===== src/rtl/upscale_fetch_ctrl.sv =====
// Fetch sequencer for the 2x/2x linear upscaler: primes a two-pixel window in
// horizontal blanking, then streams one source read per two output pixels.
module upscale_fetch_ctrl #(
    parameter int SRC_W  = 320,
    parameter int SRC_H  = 240,
    parameter int ADDR_W = 17,
    parameter int DATA_W = 12
) (
    input  logic              clk,
    input  logic              reset_n,
    input  logic              line_start,
    input  logic [9:0]        disp_y,
    input  logic              de,
    output logic              rd_en,
    output logic [ADDR_W-1:0] rd_addr,
    input  logic [DATA_W-1:0] rd_data,
    output logic [DATA_W-1:0] p1_data,
    output logic [DATA_W-1:0] p2_data,
    output logic              x_is_odd,
    output logic              pix_valid,
    output logic              err_underrun
);

    localparam int K_W = $clog2(SRC_W);
    localparam logic [8:0]  LAST_ROW = 9'(SRC_H - 1);
    localparam logic [31:0] ADDR_MAX = (ADDR_W >= 32) ? 32'hFFFF_FFFF
                                                      : ((32'd1 << ADDR_W) - 32'd1);

    typedef enum logic [2:0] {
        IDLE,
        PRIME0,
        PRIME1,
        PRIME2,
        READY,
        ACTIVE
    } state_t;

    state_t              state;
    logic [ADDR_W-1:0]   base_reg;
    logic [K_W-1:0]      k_reg;
    logic                phase_reg;
    logic                rd_issued_reg;
    logic [DATA_W-1:0]   s0_reg;
    logic [DATA_W-1:0]   s1_reg;

    logic [8:0]          half_row;
    logic [8:0]          row_clamped;
    logic [31:0]         base_wide;
    logic [ADDR_W-1:0]   base_sat;
    logic                fetch_ok;
    logic                active_cycle;
    logic                active_read;
    logic                prime_read;
    logic [31:0]         addr_wide;
    logic                unused_bits;

    assign unused_bits = disp_y[0];

    // Vertical doubling: output rows 2n and 2n+1 share source row n.
    assign half_row    = disp_y[9:1];
    assign row_clamped = (half_row > LAST_ROW) ? LAST_ROW : half_row;

    generate
        if (SRC_W == 320) begin : g_shift_mul
            assign base_wide = (32'(row_clamped) << 8) + (32'(row_clamped) << 6);
        end else begin : g_generic_mul
            assign base_wide = 32'(row_clamped) * 32'(SRC_W);
        end
    endgenerate

    assign base_sat = (base_wide > ADDR_MAX) ? ADDR_MAX[ADDR_W-1:0] : base_wide[ADDR_W-1:0];

    // Reads are strobed in the cycle they are needed so the data lands on the odd phase.
    assign fetch_ok     = (32'(k_reg) + 32'd2) <= 32'(SRC_W - 1);
    assign active_cycle = de && !line_start && ((state == READY) || (state == ACTIVE));
    assign active_read  = active_cycle && !phase_reg && fetch_ok;
    assign prime_read   = (state == PRIME0) || (state == PRIME1);
    assign rd_en        = prime_read || active_read;

    always_comb begin
        addr_wide = 32'(base_reg) + 32'(k_reg) + 32'd2;
        if (state == PRIME0) begin
            addr_wide = 32'(base_reg);
        end else if (state == PRIME1) begin
            addr_wide = 32'(base_reg) + 32'd1;
        end
    end

    assign rd_addr = !rd_en ? '0
                   : (addr_wide > ADDR_MAX) ? ADDR_MAX[ADDR_W-1:0]
                   : addr_wide[ADDR_W-1:0];

    always_ff @(posedge clk or negedge reset_n) begin
        if (!reset_n) begin
            state         <= IDLE;
            base_reg      <= '0;
            k_reg         <= '0;
            phase_reg     <= 1'b0;
            rd_issued_reg <= 1'b0;
            s0_reg        <= '0;
            s1_reg        <= '0;
            p1_data       <= '0;
            p2_data       <= '0;
            x_is_odd      <= 1'b0;
            pix_valid     <= 1'b0;
            err_underrun  <= 1'b0;
        end else begin
            rd_issued_reg <= active_read;
            if (line_start) begin
                base_reg  <= base_sat;
                k_reg     <= '0;
                phase_reg <= 1'b0;
                pix_valid <= 1'b0;
                state     <= PRIME0;
                if (de) begin
                    err_underrun <= 1'b1;
                end
            end else begin
                case (state)
                    IDLE: begin
                        pix_valid <= 1'b0;
                        phase_reg <= 1'b0;
                        if (de) begin
                            err_underrun <= 1'b1;
                        end
                    end
                    PRIME0, PRIME1, PRIME2: begin
                        if (state == PRIME1) begin
                            s0_reg <= rd_data;
                        end
                        if (state == PRIME2) begin
                            s1_reg <= rd_data;
                        end
                        // Video started before the window was full: drop the line.
                        if (de) begin
                            err_underrun <= 1'b1;
                            state        <= IDLE;
                        end else begin
                            state <= (state == PRIME0) ? PRIME1
                                   : (state == PRIME1) ? PRIME2 : READY;
                        end
                    end
                    READY, ACTIVE: begin
                        if (de) begin
                            p1_data   <= s0_reg;
                            p2_data   <= s1_reg;
                            x_is_odd  <= phase_reg;
                            pix_valid <= 1'b1;
                            phase_reg <= ~phase_reg;
                            state     <= ACTIVE;
                            if (phase_reg) begin
                                s0_reg <= s1_reg;
                                // No read past the right edge: s1 holds, replicating the last pixel.
                                if (rd_issued_reg) begin
                                    s1_reg <= rd_data;
                                end
                                if (32'(k_reg) < 32'(SRC_W - 1)) begin
                                    k_reg <= k_reg + 1'b1;
                                end
                            end
                        end else begin
                            pix_valid <= 1'b0;
                            phase_reg <= 1'b0;
                            state     <= (state == ACTIVE) ? IDLE : READY;
                        end
                    end
                    default: begin
                        state <= IDLE;
                    end
                endcase
            end
        end
    end

endmodule


===== config.mk =====
export PLATFORM = asap7
export DESIGN_NAME = upscale_fetch_ctrl
export DESIGN_NICKNAME = d
export VERILOG_FILES = /design/src/rtl/upscale_fetch_ctrl.sv
export SDC_FILE = /design/constraint.sdc
export NUM_CORES = 1
export LEC_CHECK = 0
export ABC_AREA = 0
export BUFFER_PORTS_ARGS = -buffer_cell BUFx2_ASAP7_75t_R
export CAP_MARGIN = 10
export CORE_UTILIZATION = 58
export CORNER = BC
export CTS_CLUSTER_SIZE = 24
export DETAILED_ROUTE_END_ITERATION = 7
export PLACE_DENSITY = 0.8
export SLEW_MARGIN = 20
export SYNTH_ARGS = -nofsm -noshare
export SYNTH_HDL_FRONTEND = slang
export SYNTH_SLANG_ARGS = --single-unit

===== constraint.sdc =====
# times in ps, capacitances in fF
create_clock -name clk -period 348 [get_ports clk]
set_input_delay 69.6 -clock clk [delete_from_list [all_inputs] [get_ports clk]]
set_output_delay 69.6 -clock clk [all_outputs]
set_load 0.5 [all_outputs]

[After elaboration in Yosys (flattened, before gate mapping)]
Index checks and enable logic that the tools add are counted.
Storage, ports and cells
  flip-flop bits (word level): 82
  input port bits: 26
  output and inout port bits: 45
  logic and storage cells: 96
Operators by class
  $add $sub $neg: 6
  $lt $le $gt $ge: 5
  eq/ne operators: 11
  muxes and demuxes: 36
  bitwise logic cells: 2
  reduce and logical (&&, ||, !) cells: 24
Operator list (count)
  $mux W12: 7
  $mux W9: 6
  $mux W17: 3
  $pmux W12 S2: 2
  $gt A32 B17 Y1 const B: 1
  $mux W32: 1
  $add A18 B2 Y19 const B: 1
  $mux W19: 1
  $add A17 B1 Y18 const B: 1
  $add A17 B15 Y18: 1
  $add A17 B9 Y18: 1
  $gt A18 B17 Y1 const B: 1
  $mux W3: 6
  $ne A2 B2 Y1 const B: 6
  $reduce_bool A2 Y1: 6
  $add A9 B2 Y10 const B: 1
  $le A10 B9 Y1 const B: 1
  $add A9 B1 Y9 const B: 1
  $gt A9 B8 Y1 const B: 1
  $lt A9 B9 Y1 const B: 1
  $pmux W3 S3: 1
  $mux W1: 7
  $eq A3 B2 Y1 const B: 2
  $eq A3 B3 Y1 const B: 2
  15 further kinds: 23

[Depth between registers and ports, before layout]
Gate-level depths: netlist (run 1).
  word-level depth: 7
  mapped depth: 12
  mapped depth without buffers: 11

[Worst setup path after synthesis (run 1)]
No wires, ideal clock.
  path type: input to register
  from: in disp_y[7]
  to: reg base_reg[14]
  setup time: 14.7 ps
  data arrival time: 311.8 ps
  data required time: 333.3 ps
  path slack: 21.5 ps
  stages: 12
  buffers on the path: 1
  cell sequence: BUFx2 -> AND4x1 -> OR2x2 -> AO21x1 -> FAx1 -> INVx1 -> OA21x2 -> AO21x1 -> AO21x1 -> AOI211x1 -> XNOR2x2 -> OA21x2
Between the ends
  word-level cells in the longest chain between the ends: 5
Ends and longest elaborated chain
  start, declared: RTL line 12  | input logic [9:0] disp_y,
  $gt A9 B8 Y1: RTL line 61  | assign row_clamped = (half_row > LAST_ROW) ? LAST_ROW : half_row;
  $mux W9 *: RTL line 61
  $add A17 B15 Y18 *: RTL line 65  | assign base_wide = (32'(row_clamped) << 8) + (32'(row_clamped) << 6);
  $gt A18 B17 Y1: RTL line 71  | assign base_sat = (base_wide > ADDR_MAX) ? ADDR_MAX[ADDR_W-1:0] : base_wide[ADDR_W-1:0];
  $mux W17 *: RTL line 71
  end signal, assigned: RTL line 110  | base_reg <= base_sat;
  end, declared: RTL line 39  | logic [ADDR_W-1:0] base_reg;
Every way passes the cells marked *; elsewhere a longest branch is shown, timed or not.
A chain may end at the register's enable or synchronous reset.

[Final worst setup path (run 1)]
  from: reg k_reg[1]
  to: out rd_addr[15]
Between the ends
  word-level cells in the longest chain between the ends: 7
  elaborated cells on any way between the ends: 11
  classes of those cells: add/sub: 3; order compare: 2; mux: 4; reduce/logical: 2
Ends and longest elaborated chain
  start, declared: RTL line 40  | logic [K_W-1:0] k_reg;
  start signal, assigned: RTL line 158  | k_reg <= k_reg + 1'b1;
  $add A17 B9 Y18: RTL line 81  | addr_wide = 32'(base_reg) + 32'(k_reg) + 32'd2;
  $add A18 B2 Y19: RTL line 81
  $mux W19: RTL line 84  | end else if (state == PRIME1) begin
  $mux W32: RTL line 82  | if (state == PRIME0) begin
  $gt A32 B17 Y1: RTL line 90  | : (addr_wide > ADDR_MAX) ? ADDR_MAX[ADDR_W-1:0]
  $mux W17: RTL line 90
  $mux W17 *: RTL line 89  | assign rd_addr = !rd_en ? '0
  end, declared: RTL line 15  | output logic [ADDR_W-1:0] rd_addr,
Marks and branches as above.

==> results of run 1 <==
## worst max path at each step
stage                     startpoint      endpoint  slack [ps]
after floorplan            disp_y[7]  base_reg[14]          22
after global placement     disp_y[7]  base_reg[14]          17
after detailed placement   disp_y[7]  base_reg[14]          10
after CTS                   k_reg[1]   rd_addr[15]          -8
after global routing        k_reg[1]   rd_addr[15]         -16
final                       k_reg[1]   rd_addr[15]          -7
## synthesized netlist by cell type (14+ instances only)
cell type	number
AND2x2	17
AO21x1	14
OA211x2	14
OA21x2	61
AOI21x1	21
NAND2x1	63
OR3x1	25
AND3x1	22
DFFASRHQNx1	76
INVx1	43
BUFx2	30
## routing by layer
layer  part of all wire (%)  global-route usage (%)  vias up
M1                        -                       -     1778
M2                       36                   20.49     2636
M3                       52                   19.34      258
M4                      8.9                   2.331       45
M5                      3.0                   3.042        0
M6                        0                       0        0
M7                        0                       0        -
## area by class of cell
class                      count  area [µm²]  area share [%]
inverter                      44       1.939           2.503
clock inverter                 4      0.3062          0.3952
tap                           78       2.274           2.936
tie                           76       3.324           4.291
sequential                    76       28.81           37.18
clock buffer                  11      0.9040           1.167
multi-input combinational    316       32.78           42.30
timing repair buffer          92       7.144           9.221
## cell families (layout without fill, tap and decap cells)
kind of cell | after synthesis | in the layout
buffers and inverters | 78 | 151
flip-flops | 76 | 76
adder cells (fa/ha/maj) | 3 | 3
AO/OA/AOI/OAI | 131 | 131
other | 1 | 76
AND/OR/NAND/NOR | 160 | 161
XOR/XNOR | 21 | 21
## repair_timing
item                                   CTS  global route
endpoints found under the hold margin    0             0
setup endpoints to repair               17            17
cloned                                   0             1
resized for setup                        5             5
setup buffers                            4             4
pin swaps                                7             4
## through the flow
step	cells	instance area [µm²]	util, %
2_1_floorplan	545	69.18	-
3_3_place_gp	673	75.15	67.43
3_5_place_dp	673	75.15	67.43
4_1_cts	692	76.78	68.89
5_1_grt	697	77.48	69.52
6_report	697	77.48	69.52
## cell usage in the layout (no fill, tap or decap), types with 2 or more instances in the layout
cell | Yosys | layout
AND2x2 | 17 | 17
AND3x1 | 22 | 21
AND3x4 | 0 | 2
AND4x1 | 4 | 4
AO21x1 | 14 | 14
AO31x2 | 2 | 2
AO32x1 | 2 | 2
AOI21x1 | 21 | 21
BUFx2 | 30 | 72
BUFx3 | 2 | 30
DFFASRHQNx1 | 76 | 76
INVx1 | 43 | 43
INVx3 | 0 | 3
MAJx2 | 2 | 2
NAND2x1 | 63 | 63
NOR2x1 | 11 | 11
OA211x2 | 14 | 14
OA21x2 | 61 | 61
OAI21x1 | 11 | 11
OAI22x1 | 2 | 2
OR2x2 | 11 | 11
OR3x1 | 25 | 25
OR4x1 | 3 | 3
TIEHIx1 | 1 | 76
XNOR2x2 | 10 | 10
XOR2x2 | 11 | 11
## power groups by stage
stage / clock network, W / registers [W] / logic (W)
after global placement: 0 / 0.000429 / 0.000252
after CTS: 0.000173 / 0.000421 / 0.000258
after global routing: 0.000184 / 0.000426 / 0.000272
after floorplan: 0 / 0.000421 / 0.000189
final: 0.000172 / 0.000421 / 0.000259
after detailed placement: 0 / 0.000430 / 0.000256
## critical path, stage by stage (launching register included)
cell         delay (ps)
DFFASRHQNx1          46
OR5x2                43
MAJx2                27
OAI22x1              15
AOI22x1              16
OR3x2                36
OR4x1                28
AND3x2               14
BUFx3                12
==> key figures, run 1 <==
Status
  • Outcome: complete, but fails checks
  • Failing checks: setup timing

STA
  • Final slew viol count: 0
  • Max Fclk: 2819 MHz
  • Clock Skew: 3.864 ps
  • Final hold vios: 0
  • Worst slew pin tran: 144.3 ps
  • Period utilisation layout: 101.9%
  • Hold WS: 35.59 ps
  • Final setup vio count: 15
  • RSZ-0062 raised after global routing: yes
  • Slew headroom: 54.92%
  • Setup_tns: -54.57 ps
  • Post-route setup slack: -6.756 ps
  • Tmin final: 354.8 ps

Routing
  • M4 WL: 107 µm
  • Initial drt markers: 78
  • DRC: 0
  • Post-Route WL: 1.209 mm
  • Vias: 4,717
  • Routed Antenna Nets: 0
  • Initial DRT Pass Iterations: 3
  • DRT M2 WL: 433 µm
  • Detail Route M3 WL: 632 µm
  • Routed WL per cell: 1.735 µm
  • Drt via density: 6.768

Synth
  • Yosys top cell by area: DFFASRHQNx1
  • Synth warn: 1
  • Top cells by area, synth: DFFASRHQNx1, OA21x2, NAND2x1
  • Ys flop type: DFFASRHQNx1
  • Number of synthesized register bits: 76
  • Synth top area share: 43.72%
  • Post-Syn Instances: 470
  • Avg Cell Area, Syn: 0.1402 µm²
  • Sequential area share after synthesis: 43.72%
  • Compound-gate portion of the synthesized area: 21.88%
  • Largest family of logic cells by synthesized area: compound AO/OA/AOI/OAI gates
  • Xor and xnor area share after synthesis: 5.111%
  • Netlist cell types: 35
  • Post-Syn Area: 65.90 µm²
  • Adder-cell share of the synthesized area: 0.7080%
  • Simple-gate area share of the yosys netlist: 21.55%
  • Synth async-reset ratio: 100.0%

CTS
  • H-tree depth: 3
  • Worst-Skew Late Latency: 47 ps
  • Worst-path clk slew: 29 ps
  • Clock Sink Count: 76
  • Hold-fix buffers, CTS: 0
  • CTS tree: done
  • Clk root buf: BUFx2
  • Max clock buf depth: 2
  • TritonCTS Buffers: 9

Setup path
  • Reg2Reg Setup Slack: 113 ps
  • Critical path type: flip-flop to output pin
  • Setup crit end kind: output pin
  • Worst r2r path cells: 5
  • Startpoint types: flip-flop
  • Worst path required time: 278 ps
  • WP data arrival: 285 ps
  • Worst Path Max Fanout: 6
  • RR Startpoint: state[1]
  • Reg2Reg Capture Point: p2_data[3]

Worst hold path
  • Hold_sp: rd_data[9]
  • Endpoint, Worst Hold: s1_reg[9]
  • Hold crit path type: input pin to flip-flop
  • Hold Path Depth: 2

Power
  • Peak supply drop: 5.604 mV
  • P per Cell Area: 10,990 nW/µm²
  • NetSw: 0.0002816 W
  • P_leak: 41.57 nW
  • Flop pwr share: 49.5%
  • Sw Ratio: 33.06%
  • Comb pwr share: 30.4%
  • Internal Power: 0.0005702 W
  • Tot Pwr: 0.0008518 W
  • Clock share of power: 20.2%

Floorplan
  • Row cnt: 39
  • IO Pins: 71
  • Die Height: 12.66 µm
  • Starting Density: 59.13%
  • Die area: 160.3 µm²
  • Die width: 12.66 µm
  • Core Box Area: 111.5 µm²

Place
  • Detailed Place HPWL: 871.6 µm
  • Gp weighted congestion: 0.5443
  • Port Buffer Count: 69
  • Pre-CTS setup slack: 10.29 ps

Finish
  • P&R area growth vs syn: 17.57%
  • Final #Nets: 642
  • # diodes: 0
  • Share of cells above drive strength 1: 39.10%
  • Fillers: 617

Global routing
  • First-pass GRT wire length: 1.976 mm
  • GR Util All Layers: 9.232%
  • Vias in the first global route: 4,306
  • Largest net degree at the start of global routing: 50
  • GRT Residual Overflow: 0

Job
  • Max cap viols: 0
Note: power is estimated with default switching activity, not from simulation.
==> run 2: changes to the inputs <==
--- a/config.mk
+++ b/config.mk
@@ -13,6 +13,7 @@
 export CTS_CLUSTER_SIZE = 24
 export DETAILED_ROUTE_END_ITERATION = 7
 export PLACE_DENSITY = 0.8
+export REMOVE_ABC_BUFFERS = 1
 export SLEW_MARGIN = 20
 export SYNTH_ARGS = -nofsm -noshare
 export SYNTH_HDL_FRONTEND = slang
==> run 2 against run 1 <==
Compared with the run above: the flow still finishes with violations (setup timing); global-route usage fell by 0.074 points; combinational power is essentially flat; critical endpoint unchanged; power increased by 4.1%; largest cell class unchanged; sequential power is essentially flat; die area is the same.
==> key figures, run 2 (synthesis results as in run 1) <==
Job
  • Max cap viols: 0

Place
  • Pre-CTS setup slack: 11.04 ps
  • Gp weighted congestion: 0.5371
  • Port Buffer Count: 69
  • Detailed Place HPWL: 841.9 µm
  • Placed cells: 673

Setup path
  • RR Startpoint: state[2]
  • Critical path type: flip-flop to output pin
  • Worst path required time: 278 ps
  • Startpoint types: flip-flop
  • Worst r2r path cells: 7
  • Setup crit end kind: output pin
  • Reg2Reg Capture Point: s1_reg[3]
  • WP data arrival: 284 ps
  • Reg2Reg Setup Slack: 114 ps
  • Worst Path Max Fanout: 6

STA
  • Final slew viol count: 0
  • Slew headroom: 50.17%
  • Worst slew pin tran: 159.5 ps
  • Clock Skew: 3.969 ps
  • Post-route setup slack: -5.435 ps
  • Max Fclk: 2829 MHz
  • Final setup vio count: 14
  • Tmin final: 353.4 ps
  • RSZ-0062 raised after global routing: yes
  • Period utilisation layout: 101.6%
  • Final hold vios: 0
  • Hold WS: 35.47 ps

Global routing
  • Vias in the first global route: 4,410
  • GRT Residual Overflow: 0
  • Largest net degree at the start of global routing: 50
  • GR Util All Layers: 9.158%
  • First-pass GRT wire length: 1.980 mm

Worst hold path
  • Hold Path Depth: 2
  • Endpoint, Worst Hold: s1_reg[2]
  • Hold_sp: rd_data[2]
  • Hold crit path type: input pin to flip-flop

Status
  • Failing checks: setup timing
  • Outcome: complete, but fails checks

CTS
  • CTS tree: done
  • Clock Sink Count: 76
  • H-tree depth: 3
  • Worst-path clk slew: 29 ps
  • Clk root buf: BUFx2
  • Hold-fix buffers, CTS: 0
  • Worst-Skew Late Latency: 47 ps
  • Max clock buf depth: 2
  • TritonCTS Buffers: 9

Routing
  • Post-Route WL: 1.200 mm
  • Initial DRT Pass Iterations: 3
  • Vias: 4,681
  • Routed WL per cell: 1.722 µm
  • DRC: 0
  • Drt via density: 6.716
  • Initial drt markers: 141
  • Routed Antenna Nets: 0

Floorplan
  • Die area: 160.3 µm²
  • Starting Density: 59.13%
  • Row cnt: 39
  • IO Pins: 71
  • Core Box Area: 111.5 µm²
  • Die Height: 12.66 µm
  • Die width: 12.66 µm

Power
  • P per Cell Area: 11,370 nW/µm²
  • Tot Pwr: 0.0008871 W
  • Peak supply drop: 5.399 mV
  • P_leak: 42.21 nW

Finish
  • Final #Nets: 641
  • P&R area growth vs syn: 18.38%
  • Most frequent cells in the layout: DFFASRHQNx1, TIEHIx1, NAND2x1
  • # diodes: 0
  • Fin cells: 697
  • Util after Layout: 70.00%
  • Share of cells above drive strength 1: 39.10%
run 2: worst max-delay path by stage:
stage               start            to  slack, ps
2_1_floorplan  line_start   rd_addr[15]        -69
3_3_place_gp    disp_y[6]  base_reg[14]         19
3_5_place_dp    disp_y[8]  base_reg[14]         11
4_1_cts          k_reg[1]   rd_addr[15]        -10
5_1_grt          k_reg[4]   rd_addr[15]        -15
6_report         k_reg[4]   rd_addr[15]         -5
run 2: stage by stage:
step	cell area [µm²]	setup TNS [ps]
finish	78.02	-41.60
global route	78.02	-192.2
CTS	77.55	-79.51
detailed placement	75.20	0
global placement	75.20	0
floorplan	66.53	-1118
run 2: cell type report:
type                    instances  area, µm²
well taps                      78      2.274
fillers                       587      33.43
inverters                      44      1.939
repair buffers                 91      7.246
clock buffers                  12      1.239
clock inverters                 4     0.3499
multi-input cells             316      32.83
flip-flops and latches         76      28.81
tie cells                      76      3.324
run 2: timing repair:
| item | in CTS | in global routing |
|---|---|---|
| setup buffers | 5 | 2 |
| gates cloned | 0 | 1 |
| endpoints found under the setup margin | 17 | 17 |
| resized for setup | 16 | 4 |
| pin swaps | 19 | 6 |
run 2: worst max-delay path, cell delays in order (launching register included):
cell and delay, ps:
DFFASRHQNx1 46, OR5x2 43, MAJx2 26, OAI22x1 15
AOI22x1 15, OR3x2 35, OR4x1 28, AND3x2 14
BUFx3 12
run 2: where the power goes:
part           internal (W)  total, W  switching [W]
Clock             0.0000877  0.000208       0.000121
Combinational      0.000147  0.000257       0.000110
Sequential         0.000367  0.000421      0.0000548
Total              0.000602  0.000887       0.000285
run 2: per-layer routing:
layer	track usage (%)	part of all wire [%]	vias to the layer above	wire, µm
M1	-	-	1777	-
M2	19.81	34	2591	410
M3	19.41	53	269	634
M4	2.969	10	44	123
M5	2.611	2.7	0	32
M6	0	0	0	0
M7	0	0	-	0
==> run 3: changes to the inputs <==
--- a/config.mk
+++ b/config.mk
@@ -6,7 +6,7 @@
 export NUM_CORES = 1
 export LEC_CHECK = 0
 export ABC_AREA = 0
-export BUFFER_PORTS_ARGS = -buffer_cell BUFx2_ASAP7_75t_R
+export BUFFER_PORTS_ARGS = -buffer_cell BUFx4_ASAP7_75t_R
 export CAP_MARGIN = 10
 export CORE_UTILIZATION = 58
 export CORNER = BC
==> run 3 against run 2 <==
Compared with the run above: the run still ends with setup timing unresolved; power up 0.69%; worst hold slack worse by 6.5 ps; register-to-register slack barely moved; die area did not move; non-clock buffer count decreased by 1.
==> key figures, run 3 (synthesis results as in run 1) <==
Status
  • Outcome: complete, but fails checks
  • Failing checks: setup timing

Floorplan
  • Die Height: 12.66 µm
  • Die area: 160.3 µm²
  • IO Pins: 71
  • Die width: 12.66 µm
  • Starting Density: 59.13%
  • Row cnt: 39
  • Core Box Area: 111.5 µm²

Global routing
  • Busiest layer in global routing: M2
  • M4 usage: 2.552%
  • GRT Residual Overflow: 0
  • M2 Usage GRT: 19.89%
  • First-pass GRT wire length: 1.963 mm
  • Largest net degree at the start of global routing: 77
  • GR Util All Layers: 9.133%
  • GR Layer Usage M3: 19.60%
  • Vias in the first global route: 4,429

Routing
  • Routed Antenna Nets: 0
  • Vias: 4,713
  • Initial DRT Pass Iterations: 3
  • Post-Route WL: 1.194 mm
  • Drt via density: 6.772
  • DRC: 0
  • Routed WL per cell: 1.716 µm
  • Initial drt markers: 142

Setup path
  • Crit-path most repeated cell: BUFx6f
  • CP top delay family: simple AND/OR/NAND/NOR gates
  • Critical path type: flip-flop to output pin
  • Slowest stage delay, CP: 47 ps
  • WP data arrival: 291 ps
  • Worst Path Max Fanout: 5
  • Startpoint types: flip-flop
  • CP max stage cell: DFFASRHQNx1
  • Worst Path Buf+Inv: 2
  • Worst path cell trace: OR5x2 > MAJx2 > OAI22x1 > AOI22x1 > OR3x2 > BUFx6f > OAI21x1 > AND3x2 > BUFx6f
  • Worst path required time: 278 ps
  • Setup crit end kind: output pin

STA
  • Slew headroom: 41.38%
  • Setup_tns: -54.23 ps
  • Period utilisation layout: 103.5%
  • Post-route setup slack: -12.10 ps
  • Clock Skew: 3.732 ps
  • Final slew viol count: 0
  • Tmin final: 360.1 ps
  • Worst slew pin tran: 187.6 ps
  • Max Fclk: 2777 MHz
  • Final setup vio count: 6
  • Final hold vios: 0
  • RSZ-0062 raised after global routing: yes

Place
  • Port Buffer Count: 69
  • Detailed Place HPWL: 833.2 µm
  • Placed cells: 671
  • Gp weighted congestion: 0.5277

CTS
  • Worst-path clk slew: 30 ps
  • Hold-fix buffers, CTS: 0
  • Clock Sink Count: 76
  • H-tree depth: 3
  • Clk root buf: BUFx2
  • Max clock buf depth: 2
  • CTS tree: done
  • Worst-Skew Late Latency: 47 ps
  • TritonCTS Buffers: 9

Power
  • P_leak: 44.76 nW
  • Tot Pwr: 0.0008932 W
  • Peak supply drop: 5.483 mV
  • NetSw: 0.0002887 W
  • Flop pwr share: 47.2%
  • Sw Ratio: 32.33%
  • Comb pwr share: 32.2%
  • Internal Power: 0.0006044 W
  • P per Cell Area: 11,160 nW/µm²
  • Clock share of power: 20.6%

Job
  • Max cap viols: 0

Finish
  • Share of cells above drive strength 1: 39.00%
  • Most frequent cells in the layout: DFFASRHQNx1, TIEHIx1, NAND2x1
  • # diodes: 0
  • Fin cells: 696
  • P&R area growth vs syn: 21.42%
  • Final #Nets: 640

Worst hold path
  • Hold crit path type: input pin to async pin
[run 3: area by class of cell]
type | instances | area, µm²
multi-input combinational | 316 | 32.83
tap | 78 | 2.274
timing repair buffer | 90 | 9.492
clock buffer | 11 | 0.9040
inverter | 44 | 1.939
sequential | 76 | 28.81
clock inverter | 5 | 0.4374
fill | 603 | 31.43
tie | 76 | 3.324
[run 3: final timing paths]
| path | startpoint | end | slack, ps | cells after the start |
|---|---|---|---|---|
| worst max-delay path | k_reg[5] | rd_addr[15] | -12 | 9 |
| worst min-delay path | reset_n | p2_data[6] | 29 | 1 |
| worst max register to register | state[2] | p2_data[0] | 115 | 5 |
| worst min register to register | pix_valid | pix_valid | 39 | 1 |
| max in group asynchronous | reset_n | k_reg[3] | 257 | 1 |
| min in group clk | pix_valid | pix_valid | 39 | 1 |
[run 3: power by group through the flow]
stage | logic (W) | registers, W | clock network (W)
after detailed placement | 0.000282 | 0.000431 | 0
after CTS | 0.000286 | 0.000422 | 0.000186
after floorplan | 0.000176 | 0.000425 | 0
after global routing | 0.000301 | 0.000426 | 0.000197
final | 0.000288 | 0.000422 | 0.000184
after global placement | 0.000279 | 0.000429 | 0
[run 3: repair_timing]
action / 4_1_cts / 5_1_grt
setup buffers: 4 / 4
resized for setup: 10 / 21
endpoints found under the setup margin: 17 / 17
cloned: 0 / 1
pin swaps: 14 / 16
[run 3: worst register-to-register path, delay by kind of cell (launching register included)]
family	cells	stage delay, ps
simple gates	2	43
buf+inv	2	68
compound gates	1	51
flops	1	58
[run 3: metal layers]
metal	up-vias	routed length [µm]
M2	2626	411
M6	0	0
M7	-	0
M4	44	113
M3	268	639
M5	0	29
M1	1775	-
[run 3: through the flow]
stage          area (µm²)  setup WS [ps]  utilization [%]  hold WS (ps)
6_report            80.02         -12.10            71.79         28.94
5_1_grt             80.02         -21.57            71.79         34.52
4_1_cts             79.01         -11.28            70.89         38.14
3_5_place_dp        76.98          13.33            69.07         38.49
3_3_place_gp        76.98          16.21            69.07         38.42
2_1_floorplan       66.53         -68.68                -         37.01
